This design was run with modified .lib files in place of the original ASAP7 PDK's. Gate delays, capacitances and power were changed (see the excerpt below), so these are not the results of the original ASAP7. The PDK's .lef, .gds and wire RC files are unchanged.

===== src/rtl/rx_pkg.sv =====
// rtl/rx_pkg.sv - shared receive-path constants, prescale encoding and 3-way majority vote
package rx_pkg;

    localparam int PRESCALE_8       = 8;
    localparam int PRESCALE_16      = 16;
    localparam int PRESCALE_32      = 32;
    localparam int PRESCALE_DEFAULT = PRESCALE_8;
    localparam int BIT_CNT_WIDTH    = 3;

    typedef enum logic [1:0] {
        PSEL_8  = 2'd0,
        PSEL_16 = 2'd1,
        PSEL_32 = 2'd2
    } prescale_sel_e;

    function automatic logic majority3(input logic a, input logic b, input logic c);
        return (a & b) | (a & c) | (b & c);
    endfunction

endpackage


===== src/rtl/rx_edge_bit_counter.sv =====
// rtl/rx_edge_bit_counter.sv - per-bit oversampling edge counter, frame bit counter and bit_done
module rx_edge_bit_counter #(
    parameter int PRESCALE_WIDTH = 6,
    parameter int BIT_CNT_WIDTH  = rx_pkg::BIT_CNT_WIDTH
) (
    input  logic                      CLK,
    input  logic                      RST,
    input  logic [PRESCALE_WIDTH-1:0] Prescale,
    input  logic                      edge_count_enable,
    input  logic                      bit_count_enable,
    output logic [PRESCALE_WIDTH-1:0] edge_cnt,
    output logic [PRESCALE_WIDTH-1:0] p_eff,
    output logic [BIT_CNT_WIDTH-1:0]  bit_cnt,
    output logic                      bit_done
);
    import rx_pkg::*;

    prescale_sel_e             prescale_sel;
    logic [PRESCALE_WIDTH-1:0] p_last;

    // Anything other than the three legal ratios falls back to the default ratio.
    always_comb begin
        prescale_sel = PSEL_8;
        if (Prescale == PRESCALE_WIDTH'(PRESCALE_16)) begin
            prescale_sel = PSEL_16;
        end else if (Prescale == PRESCALE_WIDTH'(PRESCALE_32)) begin
            prescale_sel = PSEL_32;
        end
    end

    always_comb begin
        p_eff = PRESCALE_WIDTH'(PRESCALE_DEFAULT);
        case (prescale_sel)
            PSEL_16: p_eff = PRESCALE_WIDTH'(PRESCALE_16);
            PSEL_32: p_eff = PRESCALE_WIDTH'(PRESCALE_32);
            default: p_eff = PRESCALE_WIDTH'(PRESCALE_8);
        endcase
    end

    assign p_last   = p_eff - PRESCALE_WIDTH'(1);
    assign bit_done = edge_count_enable && (edge_cnt == p_last);

    // Wrapping on >= keeps the counter live if Prescale shrinks mid-bit.
    always_ff @(posedge CLK) begin
        if (RST) begin
            edge_cnt <= '0;
        end else if (!edge_count_enable) begin
            edge_cnt <= '0;
        end else if (edge_cnt >= p_last) begin
            edge_cnt <= '0;
        end else begin
            edge_cnt <= edge_cnt + PRESCALE_WIDTH'(1);
        end
    end

    always_ff @(posedge CLK) begin
        if (RST) begin
            bit_cnt <= '0;
        end else if (!bit_count_enable) begin
            bit_cnt <= '0;
        end else if (bit_done) begin
            bit_cnt <= bit_cnt + BIT_CNT_WIDTH'(1);
        end
    end

endmodule


===== src/rtl/rx_sample_timing.sv =====
// rtl/rx_sample_timing.sv - mid-bit triple sampler with majority vote; RX_SAMPLE_TIMING_SYNC_EN adds a 2-flop RX_IN synchronizer
module rx_sample_timing #(
    parameter int PRESCALE_WIDTH = 6,
    parameter int BIT_CNT_WIDTH  = rx_pkg::BIT_CNT_WIDTH
) (
    input  logic                      CLK,
    input  logic                      RST,
    input  logic                      RX_IN,
    input  logic [PRESCALE_WIDTH-1:0] Prescale,
    input  logic                      edge_count_enable,
    input  logic                      bit_count_enable,
    input  logic                      data_samp_en,
    output logic [PRESCALE_WIDTH-1:0] edge_cnt,
    output logic [BIT_CNT_WIDTH-1:0]  bit_cnt,
    output logic                      bit_done,
    output logic                      sampled_bit,
    output logic                      sample_valid
);
    import rx_pkg::*;

    logic [PRESCALE_WIDTH-1:0] p_eff;
    logic [PRESCALE_WIDTH-1:0] mid;
    logic                      rx_s;
    logic                      s0;
    logic                      s1;

    rx_edge_bit_counter #(
        .PRESCALE_WIDTH (PRESCALE_WIDTH),
        .BIT_CNT_WIDTH  (BIT_CNT_WIDTH)
    ) u_counter (
        .CLK               (CLK),
        .RST               (RST),
        .Prescale          (Prescale),
        .edge_count_enable (edge_count_enable),
        .bit_count_enable  (bit_count_enable),
        .edge_cnt          (edge_cnt),
        .p_eff             (p_eff),
        .bit_cnt           (bit_cnt),
        .bit_done          (bit_done)
    );

`ifdef RX_SAMPLE_TIMING_SYNC_EN
    logic [1:0] rx_sync;

    always_ff @(posedge CLK) begin
        if (RST) begin
            rx_sync <= 2'b11;
        end else begin
            rx_sync <= {rx_sync[0], RX_IN};
        end
    end

    assign rx_s = rx_sync[1];
`else
    assign rx_s = RX_IN;
`endif

    assign mid = p_eff >> 1;

    // The third vote is the live line on the mid+1 edge, so only the first two samples are held.
    always_ff @(posedge CLK) begin
        if (RST) begin
            s0           <= 1'b1;
            s1           <= 1'b1;
            sampled_bit  <= 1'b1;
            sample_valid <= 1'b0;
        end else if (!data_samp_en) begin
            sample_valid <= 1'b0;
        end else begin
            if (edge_cnt == mid - PRESCALE_WIDTH'(1)) begin
                s0 <= rx_s;
            end
            if (edge_cnt == mid) begin
                s1 <= rx_s;
            end
            if (edge_cnt == mid + PRESCALE_WIDTH'(1)) begin
                sampled_bit  <= majority3(s0, s1, rx_s);
                sample_valid <= 1'b1;
            end else if (bit_done) begin
                sample_valid <= 1'b0;
            end
        end
    end

endmodule

===== config.mk =====
export PLATFORM = asap7
export DESIGN_NAME = rx_sample_timing
export DESIGN_NICKNAME = d
export VERILOG_FILES = /design/src/rtl/rx_pkg.sv /design/src/rtl/rx_edge_bit_counter.sv /design/src/rtl/rx_sample_timing.sv
export SDC_FILE = /design/constraint.sdc
export NUM_CORES = 1
export LEC_CHECK = 0
export ABC_AREA = 1
export BUFFER_PORTS_ARGS = -buffer_cell BUFx3_ASAP7_75t_R
export CORE_MARGIN = 1
export CORE_UTILIZATION = 27
export CORNER = WC
export CTS_CLUSTER_DIAMETER = 25
export CTS_CLUSTER_SIZE = 8
export DETAILED_ROUTE_END_ITERATION = 7
export PLACE_DENSITY = 0.55
export SLEW_MARGIN = 20
export SYNTH_ARGS = -nofsm -noshare
export SYNTH_HDL_FRONTEND = slang
export SYNTH_SLANG_ARGS = --single-unit
export WC_NLDM_LIB_FILES = /design/modified/asap7sc7p5t_AO_RVT_SS_nldm_211120.lib /design/modified/asap7sc7p5t_INVBUF_RVT_SS_nldm_220122.lib /design/modified/asap7sc7p5t_OA_RVT_SS_nldm_211120.lib /design/modified/asap7sc7p5t_SIMPLE_RVT_SS_nldm_211120.lib /design/modified/asap7sc7p5t_SEQ_RVT_SS_nldm_220123.lib

===== constraint.sdc =====
# times in ps, capacitances in fF
create_clock -name CLK -period 290 [get_ports CLK]
set_input_delay 29 -clock CLK [delete_from_list [all_inputs] [get_ports CLK]]
set_output_delay 29 -clock CLK [all_outputs]
set_load 10 [all_outputs]

===== asap7_excerpts/config.mk =====
# From asap7/config.mk (excerpt)
# The design's config.mk overrides what is set with ?=.
export DONT_USE_CELLS          = *x1p*_ASAP7* *xp*_ASAP7*
export DONT_USE_CELLS          += SDF* ICG*
export IO_PLACER_H             ?= M4
export IO_PLACER_V             ?= M5
export MIN_ROUTING_LAYER       ?= M2
export MIN_CLK_ROUTING_LAYER   ?= M4
export MAX_ROUTING_LAYER       ?= M7

===== asap7_excerpts/tech.lef =====
# From asap7/lef/asap7_tech_1x_201209.lef (excerpt)
LAYER M1
  TYPE ROUTING ;
  DIRECTION VERTICAL ;
  PITCH 0.036 ;
  WIDTH 0.018 ;
END M1
LAYER M2
  TYPE ROUTING ;
  DIRECTION HORIZONTAL ;
  WIDTH 0.018 ;
  PITCH 0.045 0.036 ;
END M2
LAYER M3
  TYPE ROUTING ;
  DIRECTION VERTICAL ;
  PITCH 0.036 ;
  WIDTH 0.018 ;
END M3
LAYER M4
  TYPE ROUTING ;
  DIRECTION HORIZONTAL ;
  PITCH 0.048 ;
  WIDTH 0.024 ;
END M4
LAYER M5
  TYPE ROUTING ;
  DIRECTION VERTICAL ;
  PITCH 0.048 ;
  WIDTH 0.024 ;
END M5
LAYER M6
  TYPE ROUTING ;
  DIRECTION HORIZONTAL ;
  PITCH 0.064 ;
  WIDTH 0.032 ;
END M6
LAYER M7
  TYPE ROUTING ;
  DIRECTION VERTICAL ;
  PITCH 0.064 ;
  WIDTH 0.032 ;
  TYPE ROUTING ;
  DIRECTION VERTICAL ;
END M7
# From asap7/lef/asap7sc7p5t_28_R_1x_220121a.lef (excerpt)
SITE asap7sc7p5t
  CLASS CORE ;
  SIZE 0.054 BY 0.270 ;
END asap7sc7p5t

===== asap7_excerpts/setRC.tcl =====
# From asap7/setRC.tcl (excerpt)
# kohm/um and fF/um, for estimates until the routed wires are extracted.
set_layer_rc -layer M2 -resistance 4.62311E-02 -capacitance 1.84542E-01
set_layer_rc -layer M3 -resistance 3.63251E-02 -capacitance 1.53955E-01
set_layer_rc -layer M4 -resistance 2.03083E-02 -capacitance 1.89434E-01
set_layer_rc -layer M5 -resistance 1.93005E-02 -capacitance 1.71593E-01
set_layer_rc -layer M6 -resistance 1.18619E-02 -capacitance 1.76146E-01
set_layer_rc -layer M7 -resistance 1.25311E-02 -capacitance 1.47030E-01
set_wire_rc -signal -resistance 3.23151E-02 -capacitance 1.73323E-01
set_wire_rc -clock -resistance 5.13971E-02 -capacitance 1.44549E-01

===== asap7_excerpts/modified/cells.lib =====
/* modified .lib (not the original values) */
/* Excerpt of the modified library that the flow read. Cells: for some kinds of gate, the type with
   the most instances after synthesis (run 1). It also covers part of the worst setup path after
   layout (run 1). Delay tables are given for some arcs of that path, cut to the rows and columns
   near its slews and loads. Of an arc's conditions, only those that set its delay on the path are
   kept. The other tables are samples, cut to their first index points. All files have the units and
   conditions of the first. Everything else is left out. */
/* /design/modified/asap7sc7p5t_AO_RVT_SS_nldm_211120.lib (modified) */
library (asap7sc7p5t_AO_RVT_SS_nldm_211120) {
  delay_model : table_lookup;
  capacitive_load_unit (1,ff);
  leakage_power_unit : "1pW";
  time_unit : "1ps";
  voltage_unit : "1V";
  nom_voltage : 0.63;
  lu_table_template (delay_template_7x7_x1) {
    variable_1 : input_net_transition;
    variable_2 : total_output_net_capacitance;
  }
  power_lut_template (power_template_7x7_x1) {
    variable_1 : input_transition_time;
    variable_2 : total_output_net_capacitance;
  }
  cell (AOI21x1_ASAP7_75t_R) {
    area : 0.11664;
    leakage_power () {
      value : 1012.91;
    }
    pin (Y) {
      direction : output;
      function : "(!A1 * !B) + (!A2 * !B)";
      max_capacitance : 23.04;
      timing () {
        related_pin : "A1";
        timing_sense : negative_unate;
        timing_type : combinational;
        cell_rise (delay_template_7x7_x1) {
          index_1 ("5, 10, 20");
          index_2 ("0.36, 0.72");
          values ( \
            "6.98581, 8.41157", \
            "7.67537, 9.11151", \
            "8.98037, 10.4866" \
          );
        }
      }
      internal_power () {
        related_pin : "B";
        when : "(!A1 * !A2)";
        rise_power (power_template_7x7_x1) {
          index_1 ("5, 10");
          index_2 ("0.36, 0.72");
          values ( \
            "0.214698, 0.217327", \
            "0.210998, 0.212392" \
          );
        }
      }
    }
    pin (A1) {
      direction : input;
      capacitance : 0.988272;
    }
    pin (A2) {
      direction : input;
      capacitance : 0.849938;
    }
    pin (B) {
      direction : input;
      capacitance : 1.0237;
    }
  }
}
/* /design/modified/asap7sc7p5t_INVBUF_RVT_SS_nldm_220122.lib (modified) */
library (asap7sc7p5t_INVBUF_RVT_SS_nldm_211120) {
  lu_table_template (delay_template_7x7_x1) {
    variable_1 : input_net_transition;
    variable_2 : total_output_net_capacitance;
  }
  cell (BUFx3_ASAP7_75t_R) {
    area : 0.08748;
    leakage_power () {
      value : 1414.42;
    }
    pin (Y) {
      direction : output;
      function : "A";
      max_capacitance : 92.16;
      timing () {
        related_pin : "A";
        timing_sense : positive_unate;
        timing_type : combinational;
        cell_rise (delay_template_7x7_x1) {
          index_1 ("10, 20, 40");
          index_2 ("2.88, 5.76, 11.52");
          values ( \
            "14.6576, 18.2778, 25.1104", \
            "16.6736, 20.2888, 27.1191", \
            "20.3178, 23.9168, 30.7421" \
          );
        }
      }
    }
    pin (A) {
      direction : input;
      capacitance : 0.58183;
    }
  }
  cell (INVx1_ASAP7_75t_R) {
    area : 0.04374;
    leakage_power () {
      value : 268.72;
    }
    pin (Y) {
      direction : output;
      function : "!A";
      max_capacitance : 46.08;
    }
    pin (A) {
      direction : input;
      capacitance : 0.561403;
    }
  }
  cell (INVx2_ASAP7_75t_R) {
    area : 0.05832;
    pin (Y) {
      direction : output;
      function : "!A";
      max_capacitance : 92.16;
      timing () {
        related_pin : "A";
        timing_sense : negative_unate;
        timing_type : combinational;
        cell_rise (delay_template_7x7_x1) {
          index_1 ("20, 40");
          index_2 ("1.44, 2.88");
          values ( \
            "13.7085, 18.4193", \
            "18.1486, 24.7408" \
          );
        }
      }
    }
    pin (A) {
      direction : input;
      capacitance : 1.07608;
    }
  }
}
/* /design/modified/asap7sc7p5t_OA_RVT_SS_nldm_211120.lib (modified) */
library (asap7sc7p5t_OA_RVT_SS_nldm_211120) {
  lu_table_template (delay_template_7x7_x1) {
    variable_1 : input_net_transition;
    variable_2 : total_output_net_capacitance;
  }
  cell (OAI21x1_ASAP7_75t_R) {
    area : 0.11664;
    leakage_power () {
      value : 744.592;
    }
    pin (Y) {
      direction : output;
      function : "(!A1 * !A2) + (!B)";
      max_capacitance : 46.08;
      timing () {
        related_pin : "B";
        timing_sense : negative_unate;
        timing_type : combinational;
        when : "(!A1 * A2)";
        cell_fall (delay_template_7x7_x1) {
          index_1 ("10, 20");
          index_2 ("1.44, 2.88");
          values ( \
            "10.0839, 14.0676", \
            "12.1655, 16.1211" \
          );
        }
      }
    }
    pin (A1) {
      direction : input;
      capacitance : 1.00768;
    }
    pin (A2) {
      direction : input;
      capacitance : 0.85688;
    }
    pin (B) {
      direction : input;
      capacitance : 1.14421;
    }
  }
}
/* /design/modified/asap7sc7p5t_SIMPLE_RVT_SS_nldm_211120.lib (modified) */
library (asap7sc7p5t_SIMPLE_RVT_SS_nldm_211120) {
  lu_table_template (delay_template_7x7_x1) {
    variable_1 : input_net_transition;
    variable_2 : total_output_net_capacitance;
  }
  power_lut_template (power_template_7x7_x1) {
    variable_1 : input_transition_time;
    variable_2 : total_output_net_capacitance;
  }
  cell (AND2x4_ASAP7_75t_R) {
    area : 0.1458;
    pin (Y) {
      direction : output;
      function : "(A * B)";
      max_capacitance : 184.32;
      timing () {
        related_pin : "B";
        timing_sense : positive_unate;
        timing_type : combinational;
        cell_rise (delay_template_7x7_x1) {
          index_1 ("10, 20, 40");
          index_2 ("2.88, 5.76");
          values ( \
            "17.0226, 20.3957", \
            "19.0246, 22.3868", \
            "22.7211, 26.0768" \
          );
        }
      }
    }
    pin (A) {
      direction : input;
      capacitance : 0.76225;
    }
    pin (B) {
      direction : input;
      capacitance : 0.731898;
    }
  }
  cell (AND3x1_ASAP7_75t_R) {
    area : 0.08748;
    leakage_power () {
      value : 768.978;
    }
    pin (Y) {
      direction : output;
      function : "(A * B * C)";
      max_capacitance : 46.08;
      timing () {
        related_pin : "C";
        timing_sense : positive_unate;
        timing_type : combinational;
        cell_rise (delay_template_7x7_x1) {
          index_1 ("5, 10, 20");
          index_2 ("0.72, 1.44");
          values ( \
            "20.5003, 24.0395", \
            "21.2281, 24.7665", \
            "22.475, 25.9971" \
          );
        }
      }
    }
    pin (A) {
      direction : input;
      capacitance : 0.438934;
    }
    pin (B) {
      direction : input;
      capacitance : 0.408906;
    }
    pin (C) {
      direction : input;
      capacitance : 0.408274;
    }
  }
  cell (MAJx2_ASAP7_75t_R) {
    area : 0.13122;
    leakage_power () {
      value : 1264.61;
    }
    pin (Y) {
      direction : output;
      function : "(A * B) + (A * C) + (B * C)";
      max_capacitance : 92.16;
      timing () {
        related_pin : "A";
        timing_sense : positive_unate;
        timing_type : combinational;
        cell_rise (delay_template_7x7_x1) {
          index_1 ("5, 10, 20");
          index_2 ("1.44, 2.88");
          values ( \
            "28.539, 33.8396", \
            "29.9119, 35.1977", \
            "32.7892, 38.0634" \
          );
        }
      }
    }
    pin (A) {
      direction : input;
      capacitance : 0.422469;
    }
    pin (B) {
      direction : input;
      capacitance : 0.795135;
    }
    pin (C) {
      direction : input;
      capacitance : 0.670792;
    }
  }
  cell (NAND2x1_ASAP7_75t_R) {
    area : 0.08748;
    leakage_power () {
      value : 387.562;
    }
    pin (Y) {
      direction : output;
      function : "(!A) + (!B)";
      max_capacitance : 46.08;
      timing () {
        related_pin : "A";
        timing_sense : negative_unate;
        timing_type : combinational;
        cell_rise (delay_template_7x7_x1) {
          index_1 ("5, 10");
          index_2 ("0.72, 1.44");
          values ( \
            "9.96349, 13.1228", \
            "11.0579, 14.2443" \
          );
        }
      }
      internal_power () {
        related_pin : "B";
        rise_power (power_template_7x7_x1) {
          index_1 ("5, 10, 20");
          index_2 ("0.72, 1.44, 2.88");
          values ( \
            "0.140899, 0.145306, 0.148512", \
            "0.135112, 0.14063, 0.144452", \
            "0.130619, 0.133595, 0.139167" \
          );
        }
      }
    }
    pin (A) {
      direction : input;
      capacitance : 0.82316;
    }
    pin (B) {
      direction : input;
      capacitance : 0.822755;
    }
  }
  cell (NOR2x1_ASAP7_75t_R) {
    area : 0.08748;
    leakage_power () {
      value : 473.385;
    }
    pin (Y) {
      direction : output;
      function : "(!A * !B)";
      max_capacitance : 46.08;
      timing () {
        related_pin : "A";
        timing_sense : negative_unate;
        timing_type : combinational;
        cell_rise (delay_template_7x7_x1) {
          index_1 ("10, 20, 40");
          index_2 ("2.88, 5.76");
          values ( \
            "21.2385, 34.4404", \
            "23.3384, 36.5455", \
            "27.1236, 40.3682" \
          );
        }
      }
    }
    pin (A) {
      direction : input;
      capacitance : 0.761566;
    }
    pin (B) {
      direction : input;
      capacitance : 0.77408;
    }
  }
  cell (OR3x1_ASAP7_75t_R) {
    area : 0.08748;
    leakage_power () {
      value : 841.218;
    }
    pin (Y) {
      direction : output;
      function : "(A) + (B) + (C)";
      max_capacitance : 46.08;
      timing () {
        related_pin : "A";
        timing_sense : positive_unate;
        timing_type : combinational;
        cell_rise (delay_template_7x7_x1) {
          index_1 ("5, 10");
          index_2 ("0.72, 1.44");
          values ( \
            "15.2081, 19.0609", \
            "16.5868, 20.4586" \
          );
        }
      }
    }
    pin (A) {
      direction : input;
      capacitance : 0.587622;
    }
    pin (B) {
      direction : input;
      capacitance : 0.546666;
    }
    pin (C) {
      direction : input;
      capacitance : 0.547224;
    }
  }
  cell (TIELOx1_ASAP7_75t_R) {
    area : 0.04374;
    leakage_power () {
      value : 0.840158;
    }
    pin (L) {
      direction : output;
      function : "0";
    }
  }
  cell (XOR2x2_ASAP7_75t_R) {
    area : 0.16038;
    leakage_power () {
      value : 1382.44;
    }
    pin (Y) {
      direction : output;
      function : "(A * !B) + (!A * B)";
      max_capacitance : 92.16;
      timing () {
        related_pin : "A";
        timing_sense : positive_unate;
        timing_type : combinational;
        when : "!B";
        cell_rise (delay_template_7x7_x1) {
          index_1 ("5, 10");
          index_2 ("1.44, 2.88");
          values ( \
            "25.9173, 30.7077", \
            "27.0601, 31.8402" \
          );
        }
      }
    }
    pin (A) {
      direction : input;
      capacitance : 0.779475;
    }
    pin (B) {
      direction : input;
      capacitance : 0.829064;
    }
  }
}
/* /design/modified/asap7sc7p5t_SEQ_RVT_SS_nldm_220123.lib (modified) */
library (asap7sc7p5t_SEQ_RVT_SS_nldm_220123) {
  lu_table_template (delay_template_7x7) {
    variable_1 : input_net_transition;
    variable_2 : total_output_net_capacitance;
  }
  power_lut_template (passive_power_template_7x1) {
    variable_1 : input_transition_time;
  }
  cell (DFFHQNx1_ASAP7_75t_R) {
    area : 0.2916;
    leakage_power () {
      value : 1542.64;
    }
    pin (QN) {
      direction : output;
      function : "IQN";
      max_capacitance : 46.08;
      timing () {
        related_pin : "CLK";
        timing_sense : non_unate;
        timing_type : rising_edge;
        cell_fall (delay_template_7x7) {
          index_1 ("10, 20, 40");
          index_2 ("2.88, 5.76");
          values ( \
            "49.7616, 60.0458", \
            "51.7106, 61.999", \
            "55.3991, 65.6894" \
          );
        }
      }
    }
    pin (CLK) {
      direction : input;
      capacitance : 0.339445;
      internal_power () {
        when : "(!D * !QN)";
        fall_power (passive_power_template_7x1) {
          index_1 ("5, 10, 20");
          values ( \
            "0.383607, 0.381819, 0.378337" \
          );
        }
      }
    }
    pin (D) {
      direction : input;
      capacitance : 0.398792;
    }
    ff (IQN,IQNN) {
      clocked_on : "CLK";
      next_state : "!D";
    }
  }
}

(results with the modified .lib)
# Use of the excerpt's cells after synthesis (run 1)
[synth_cell_usage]
columns = ["cell", "n", "total_area_um2"]
rows = [
  ["INVx1", 16, 0.700],
  ["NAND2x1", 14, 1.225],
  ["DFFHQNx1", 13, 3.791],
  ["AOI21x1", 10, 1.166],
  ["OAI21x1", 9, 1.050],
  ["NOR2x1", 7, 0.612],
  ["AND3x1", 6, 0.525],
  ["BUFx3", 6, 0.525],
  ["INVx2", 5, 0.292],
  ["XOR2x2", 4, 0.642],
  ["AND2x4", 2, 0.292],
  ["MAJx2", 1, 0.131],
  ["OR3x1", 1, 0.087],
  ["TIELOx1", 1, 0.044],
  ["types not in the excerpt (9)", 30, 3.732],
  ["total", 125, 14.813],
]

# Slew, load and delay along the final worst setup path (run 1)
# With extracted wires. A load is pins plus wire; the timer also models wire resistance, so a delay can differ from the table's value at that load.
[layout_launch]
path_kind = "flip-flop to output port"
launch_clk_at_ps = 30.8
[layout_path_arcs]
columns = ["cell", "arc", "edge_in_out", "input_wire_delay_ps", "in_slew_ps", "output_load_fF", "cell_delay_ps", "out_arrival_ps"]
rows = [
  ["DFFHQNx1", "CLK to QN", "rise to fall", 0.0, 18.1, 3.37, 53.0, 83.8],
  ["NOR2x1", "A to Y", "fall to rise", 0.2, 32.8, 3.13, 26.8, 110.7],
  ["AND2x4", "B to Y", "rise to rise", 0.4, 38.4, 3.49, 23.0, 134.1],
  ["OAI21x1", "B to Y", "rise to fall", 0.2, 12.5, 2.19, 12.6, 146.9],
  ["INVx2", "A to Y", "fall to rise", 0.2, 21.2, 2.10, 16.2, 163.3],
  ["AND3x1", "C to Y", "rise to rise", 0.1, 19.5, 0.77, 22.6, 186.0],
  ["BUFx3", "A to Y", "rise to rise", 0.1, 12.3, 10.18, 23.3, 209.4],
]
[layout_path_end]
t_arrival_ps = 210.6
required_time_ps = 261.0
slack_ps = 50.4

(results with the modified .lib)
==> impl_summary.md, run 1 <==
Floorplanning
From bottom edge to top edge, the die measures 9.41 um. The overall die width is 9.41 um. The placeable core region is 53.5 um2.

The effective utilization at floorplan is 27.7%. 24 I/O pins were placed. The area of the die is 88.5 um2. After floorplanning, the core was divided into 27 placement rows.

GRT
Entering global routing, the biggest net connects 10 pins. The via count of the first global-routing pass was 1035. In the global route stage, overall resource usage came out at 3.88%. The first global-routing pass estimated 429 um of wire. The residual overflow from global routing is 0.

Yosys
Of the total synthesized cell area, the portion taken by full adders, half adders and majority gates is 0.886%. Summing the areas of all compound-gate instances in the mapped netlist gives 16.7% of the synthesized area. Summing the areas of all xor and xnor instances in the mapped netlist gives 4.33% of the synthesized area. By area, the combinational part of the netlist is dominated by simple AND/OR/NAND/NOR gates. Of the total synthesized cell area, the portion taken by AND, OR, NAND and NOR gates is 40.8%. Summing every instance area after synthesis gives 14.8 um2. The synthesized netlist contains 23 unique library cells. After synthesis the netlist holds a flip-flop and latch count of 13. The mean post-synth cell area is 0.119 um2. For this run, the number of Yosys warnings is 1. The sequential fraction of the synthesis area is 25.6%. Synthesis produced a netlist whose cell count is 125. The net count after synthesis is 137.

Clocking
The clock sink count is 13. Once the clock tree was built, the setup fixing pass inserted 0 buffers. The CTS tree is built. The library cell used as clock root buffer is BUFx2. CTS built an H-tree with a depth of 1. After clock tree synthesis, the clock-pin slew on the worst setup and hold paths is 18 ps. The post-CTS resize count is 0. The clock insertion delay at the later pin of the skew report is 31 ps. The number of buffers inserted for hold repair after clock tree synthesis is 0. The largest buffer count on any clock path is 2. The number of buffers added by the clock tree synthesis step is 3.

Setup path
For this design, the slowest cell found on the critical path is DFFHQNx1. Along the worst path, the maximum fanout reaches 5. The signal on the critical path passes through NOR2x1 -> AND2x4 -> OAI21x1 -> INVx2 -> AND3x1 -> BUFx3. The required time at the worst-slack endpoint is 261 ps. The worst setup path is launched from a flop. In this design, the stage delay of the slowest critical-path cell is 53 ps. The setup path with the least slack is of type reg2out. The arrival time of data at the critical path endpoint is 211 ps. The critical path endpoint category is a primary output.

Routing
The average wire length per cell after detail routing is 1.25 um. The total length of routed wires is 249 um. Summed over all nets, wire length on M4 after detailed routing comes to 17 um. The first-pass detailed-route iteration total is 3. For this block, wires on M2 add up to 97 um. The M3 wire length is 118 um. The post-route antenna net violation count is 0. Dividing the detail-routed via count by the number of cells gives 4.98. The routed layout has 991 vias.

The remaining design rule violation count is 0. The DRC violation total after the first TritonRoute iteration is 27.

Cells and area
Cells with a size suffix above 1 make up 35.9% of the layout. The layout has 268 filler cells. The antenna cell count is 0. From synthesis to final layout, the design area changed by 22.1%.

Once layout is complete, the cells apart from fillers number 199. At the end of the flow the core is filled with cells to 33.8%. The net count of the finished layout is 158.

STA
The count of final max-slew check failures is 0. The maximum clock skew at final layout is 1.76 ps. The tightest slew margin relative to the limit is 75.7%. The final worst hold slack is 14.6 ps. Setup violations remaining at the end of the flow were counted as 0. The transition time of the tightest slew-check pin is 77.7 ps. The worst path in the final design needs a cycle of 240 ps, including I/O delays and setup. Setup repair after global routing left no endpoint under its margin. The share of the clock period used by the worst path after layout is 82.6%. The peak clock frequency supported by timing is 4170 MHz.

The count of final hold-check violations came to 0. The accumulated negative setup slack is 0 ps.

Run
The max-cap violation count is 0.

Min path
The tightest min-delay check is of the in2reg type.

Place
The placed cell count is 195. The HPWL reported at the end of detailed placement is 219 um. The placer's final routability congestion estimate is 0.501. The count of buffers added on input and output ports is 23.

Power
The power per cell area is 4250 nW/um2. The worst-case vdd ir drop is 1.38 mV. The leakage power is 105 nW. The total power after layout is 0.0768 mW.

Run status
The run finished with clean final reports.
report_power, final:
group	internal (mW)	switching [mW]
logic	0.00571	0.00825
registers	0.0360	0.000395
clock network	0.0142	0.0122
per-layer routing:
metal,vias up,global-route usage [%],part of all wire (%)
M7,-,0,0
M5,0,2.09,6.0
M3,35,7.17,47
M6,0,0,0
M4,18,1.96,6.8
M2,507,7.84,39
M1,431,-,-
kinds of logic after synthesis:
logic type	Yosys count
and+or+nand+nor	55
buffers and inverters	29
AOI/OAI and AO/OA	22
DFF	13
xor gates and xnor gates	4
adders and majority gates	1
other	1
path summary, 6_finish.rpt:
kind | cells past startpoint | slack (ps) | endpoint | from
setup / recovery | 6 | 50 | bit_done | u_counter.edge_cnt[0]$_SDFF_PP0_
hold / removal | 3 | 15 | sampled_bit$_SDFFE_PP1P_ | RST
setup reg to reg | 6 | 97 | u_counter.edge_cnt[4]$_SDFF_PP0_ | u_counter.edge_cnt[0]$_SDFF_PP0_
hold reg to reg | 3 | 52 | sample_valid$_SDFFE_PP0P_ | sample_valid$_SDFFE_PP0P_
through the flow:
step,worst slack (ps),instance area [um2]
finish,50.4,18.1
global route,40.8,18.1
CTS,48.9,18.1
detailed placement,80.2,17.8
global placement,81.2,17.8
floorplan,56.2,14.8
state kept, by name (all words and copies together), names as in the netlist:
register,count
u_counter.edge_cnt,6
sample_valid,1
s1,1
u_counter.bit_cnt,3
s0,1
sampled_bit,1
layout make-up:
| type | count | area (um2) | share of cell area [%] |
|---|---|---|---|
| Multi-Input combinational cell | 82 | 9.30 | 51.4 |
| Sequential cell | 13 | 3.79 | 21.0 |
| Timing Repair Buffer | 23 | 2.01 | 11.1 |
| Tap cell | 54 | 1.57 | 8.70 |
| Inverter | 22 | 1.08 | 5.96 |
| Clock buffer | 4 | 0.292 | 1.61 |
| Tie cell | 1 | 0.0437 | 0.242 |
synth_stat cells (all sizes together):
master	count	area share [%]
DFFHQN	13	26
MAJ	1	0.89
XOR2	4	4.3
AO21	3	1.8
NAND2	17	11
AOI21	10	7.9
AND3	6	3.5
BUF	7	4.0
OAI21	9	7.1
OR3	1	0.59
NOR3	3	3.2
TIELO	1	0.30
NAND3	5	5.4
NOR2	12	9.1
AND2	6	4.3
INV	22	7.3
AND4	5	3.4
layout by cell type, fill, tap and decap left out:
cell type	count
BUFx3	23
NAND3x1	5
AND2x2	4
OR3x1	1
INVx1	16
AOI21x1	10
AND4x1	5
BUFx2	4
NOR2x1	7
INVx2	5
NAND2x1	14
NOR2x2	5
OAI21x1	9
AO21x1	3
INVx4	1
AND3x1	6
NOR3x1	3
XOR2x2	4
NAND2x2	3
TIELOx1	1
MAJx2	1
AND2x4	2
DFFHQNx1	13
critical path, delay by kind of cell, from the launching register on:
| kind | cells | cell delay (ps) |
|---|---|---|
| simple gates | 3 | 72 |
| flops | 1 | 53 |
| buf+inv | 2 | 39 |
| compound gates | 1 | 13 |
(Power assumes the default switching activity.)
==> run 2: changes to the inputs <==
--- a/config.mk
+++ b/config.mk
@@ -13,7 +13,7 @@
 export CTS_CLUSTER_DIAMETER = 25
 export CTS_CLUSTER_SIZE = 8
 export DETAILED_ROUTE_END_ITERATION = 7
-export PLACE_DENSITY = 0.55
+export PLACE_DENSITY = 0.56
 export SLEW_MARGIN = 20
 export SYNTH_ARGS = -nofsm -noshare
 export SYNTH_HDL_FRONTEND = slang
==> constraint.sdc (replaced) <==
# times in ps, capacitances in fF
create_clock -name CLK -period 196 [get_ports CLK]
set_input_delay 19.6 -clock CLK [delete_from_list [all_inputs] [get_ports CLK]]
set_output_delay 19.6 -clock CLK [all_outputs]
set_load 10 [all_outputs]
(results with the modified .lib)
==> run 2 against run 1 <==
The flow now finishes with violations (negative setup slack). Clock-buffer cell count stayed put. Sequential power rose by 48%. Register-to-register slack worse by 88 ps. Utilization up 2.3 points. Global-route usage about the same. Via count increased by 4.5%. Flip-flop and latch count is the same. Clock skew is 0.27 ps lower. Critical endpoint unchanged. Largest power group unchanged.
==> impl_summary.md, run 2 (same netlist as run 1, synthesis figures left out) <==
Place
After detailed placement, the total cell area comes to 18.4 um2. The number of port buffers is 23. The placer's final routability congestion estimate is 0.484. The worst slack after detailed placement is 8.27 ps. The placed cell count is 202. The HPWL reported at the end of detailed placement is 223 um.

Cells and area
The final layout contains 172 nets. The final standard cell count with taps included and fillers excluded is 213. The area of all placed cells without fillers is 19.3 um2. The post-layout utilization of the core is 36.1%. The register with the most flip-flops in the layout has 6 of them. The most frequent standard cell in the layout excluding fill and tap cells is BUFx3. In the layout the commonest cells are 22 x BUFx3, 18 x BUFx2, 14 x NAND2x1. The area added between synthesis and finish is 30.3%. The antenna cell count is 0. u_counter.edge_cnt holds more flip-flops than any other register. In the final layout, the share of cells above drive strength 1 is 44.0%. In the final layout, the registers with the most flip-flops are u_counter.edge_cnt x6, u_counter.bit_cnt x3.

STA
The count of final hold-check violations is 0. The time the worst path needs with I/O delays and setup is 199 ps. Setup repair after global routing could not meet its margin everywhere. The share of the clock period used by the worst path after layout is 101%. For the pin with the worst max-slew slack, the measured transition is 82.4 ps.

The count of final max-slew check failures was 0. In the post-route analysis, the smallest setup slack over all paths is -2.70 ps. The final count of negative-setup-slack endpoints is 1. The final worst hold slack is 5.42 ps. The maximum clock skew at final layout is 1.50 ps. The tightest slew margin relative to the limit is 74.3%. The peak clock frequency supported by timing is 5030 MHz.

Power
The power per cell area is 5970 nW/um2. The leakage power is 121 nW. VDD sags by at most 1.31 mV.

Min path
The start point of the worst hold path is RST. The worst hold path belongs to the class in2reg. For hold timing, the worst endpoint is sampled_bit$_SDFFE_PP1P_.

The cell depth of the worst min-delay path is 3.

Setup path
Broken down by cell family, the worst path's largest delay share belongs to simple AND/OR/NAND/NOR gates. For this design, the slowest cell found on the critical path is DFFHQNx1. The worst setup path is launched from a flop. The maximum fanout along the worst path is 3.

The number of buffers and inverters on the critical path is 2. The endpoint identified for the worst register-to-register timing path is u_counter.edge_cnt[4]$_SDFF_PP0_. The critical path endpoint category is a primary output.

Data on the critical path is required at its endpoint by 176 ps. The delay contributed by the slowest stage of the critical path is 49 ps. The register-to-register setup slack is 9 ps. The cell depth of the worst flop-to-flop path is 7.

The critical path is of the reg2out type. The arrival time of data at the critical path endpoint is 179 ps. The critical path goes through NOR2x1 -> AND2x4 -> OAI21x1 -> INVx2 -> AND3x1 -> BUFx6f. In this run the critical register-to-register path is launched from u_counter.edge_cnt[1]$_SDFF_PP0_.

Routing
The final layout contains routed wiring with a total length of 258 um. In this run the remaining antenna-violating nets after routing total 0. Using the TritonRoute via totals, the vias-per-cell ratio works out to 4.86. After detailed routing, the average wire length per cell comes to 1.21 um. The first-pass detailed-route iteration total is 2. In the routed design, unresolved DRC markers number 0. The number of vias in the routed layout is 1036.

The DRC violation total after the first TritonRoute iteration is 7.

GRT
The residual overflow from global routing is 0. The maximum number of pins on one net before global-route repair is 10. The wire length of the first global-routing pass is 438 um. The overall global routing resource usage is 3.85%. The via count of the first global-routing pass is 1095.

Run
The max-cap violation count is 0.

Clocking
In this run, post-CTS hold repair placed 0 buffers. The clock passes through at most 2 buffers. The clock insertion delay at the later pin of the skew report is 31 ps.

The number of buffers added by the clock tree synthesis step is 3. After clock tree synthesis, the clock-pin slew on the worst setup and hold paths is 18 ps. The clock sink count is 13.

The root buffer cell chosen for the clock tree is BUFx2. The CTS tree is built. The H-tree depth is 1.

Floorplanning
The die is 9.41 um tall. The overall die width is 9.41 um. After floorplanning, the core was sized to cover 53.5 um2. Once the floorplan was initialized, standard cells occupied 27.7% of the core. 24 I/O pins were placed. The count of standard-cell rows is 27. The area of the die is 88.5 um2.

Run status
The final reports fail on negative setup slack. The flow ran to the end, but the final reports show violations.
run 2: worst reg2reg max path, stage by stage, from the launching register on:
cell and delay (ps):
DFFHQNx1 49, NOR2x1 17, AND2x4 18, BUFx2 17
INVx2 9, OR3x1 33, NAND2x1 10, AND4x1 26
run 2: per-layer routing:
layer	track usage (%)	vias to the layer above	share of wire (%)	wire length (um)
M1	-	459	-	-
M2	7.79	527	39	101
M3	7.49	34	48	124
M4	1.77	16	6.6	17
M5	1.75	0	5.8	15
M6	0	0	0	0
M7	0	-	0	0
run 2: how the worst max path moves through the flow:
stage,cells past startpoint,startpoint,to,slack [ps]
final,6,u_counter.edge_cnt[1]$_SDFF_PP0_,bit_done,-3
after global routing,6,u_counter.edge_cnt[1]$_SDFF_PP0_,bit_done,-11
after CTS,6,u_counter.edge_cnt[1]$_SDFF_PP0_,bit_done,-5
after detailed placement,10,Prescale[2],u_counter.bit_cnt[0]$_SDFFE_PP0P_,8
after global placement,9,Prescale[4],u_counter.edge_cnt[3]$_SDFF_PP0_,11
after floorplan,7,u_counter.edge_cnt[5]$_SDFF_PP0_,u_counter.edge_cnt[0]$_SDFF_PP0_,-15
run 2: layout make-up:
class / instances / area, um2
sequential: 13 / 3.79
tie: 1 / 0.0437
inverter: 22 / 1.21
multi-input combinational: 82 / 9.30
timing repair buffer: 37 / 3.09
tap: 54 / 1.57
clock buffer: 4 / 0.292
fill: 292 / 34.2
run 2: power by group:
part	internal, mW	switching [mW]
Sequential	0.0533	0.000490
Combinational	0.00980	0.0127
Clock	0.0210	0.0178
Total	0.0841	0.0310
run 2: through the flow:
step,setup TNS (ps),total power [mW]
after global placement,0,0.0769
after floorplan,-77.1,0.0677
after detailed placement,0,0.0770
final,-2.70,0.115
after global routing,-11.1,0.119
after CTS,-5.19,0.116
run 2: what timing repair did:
item / in CTS / in global routing
gates resized for setup: 2 / 1
setup endpoints to repair: 1 / 2
pin swaps: 3 / 1
setup buffers: 5 / 2
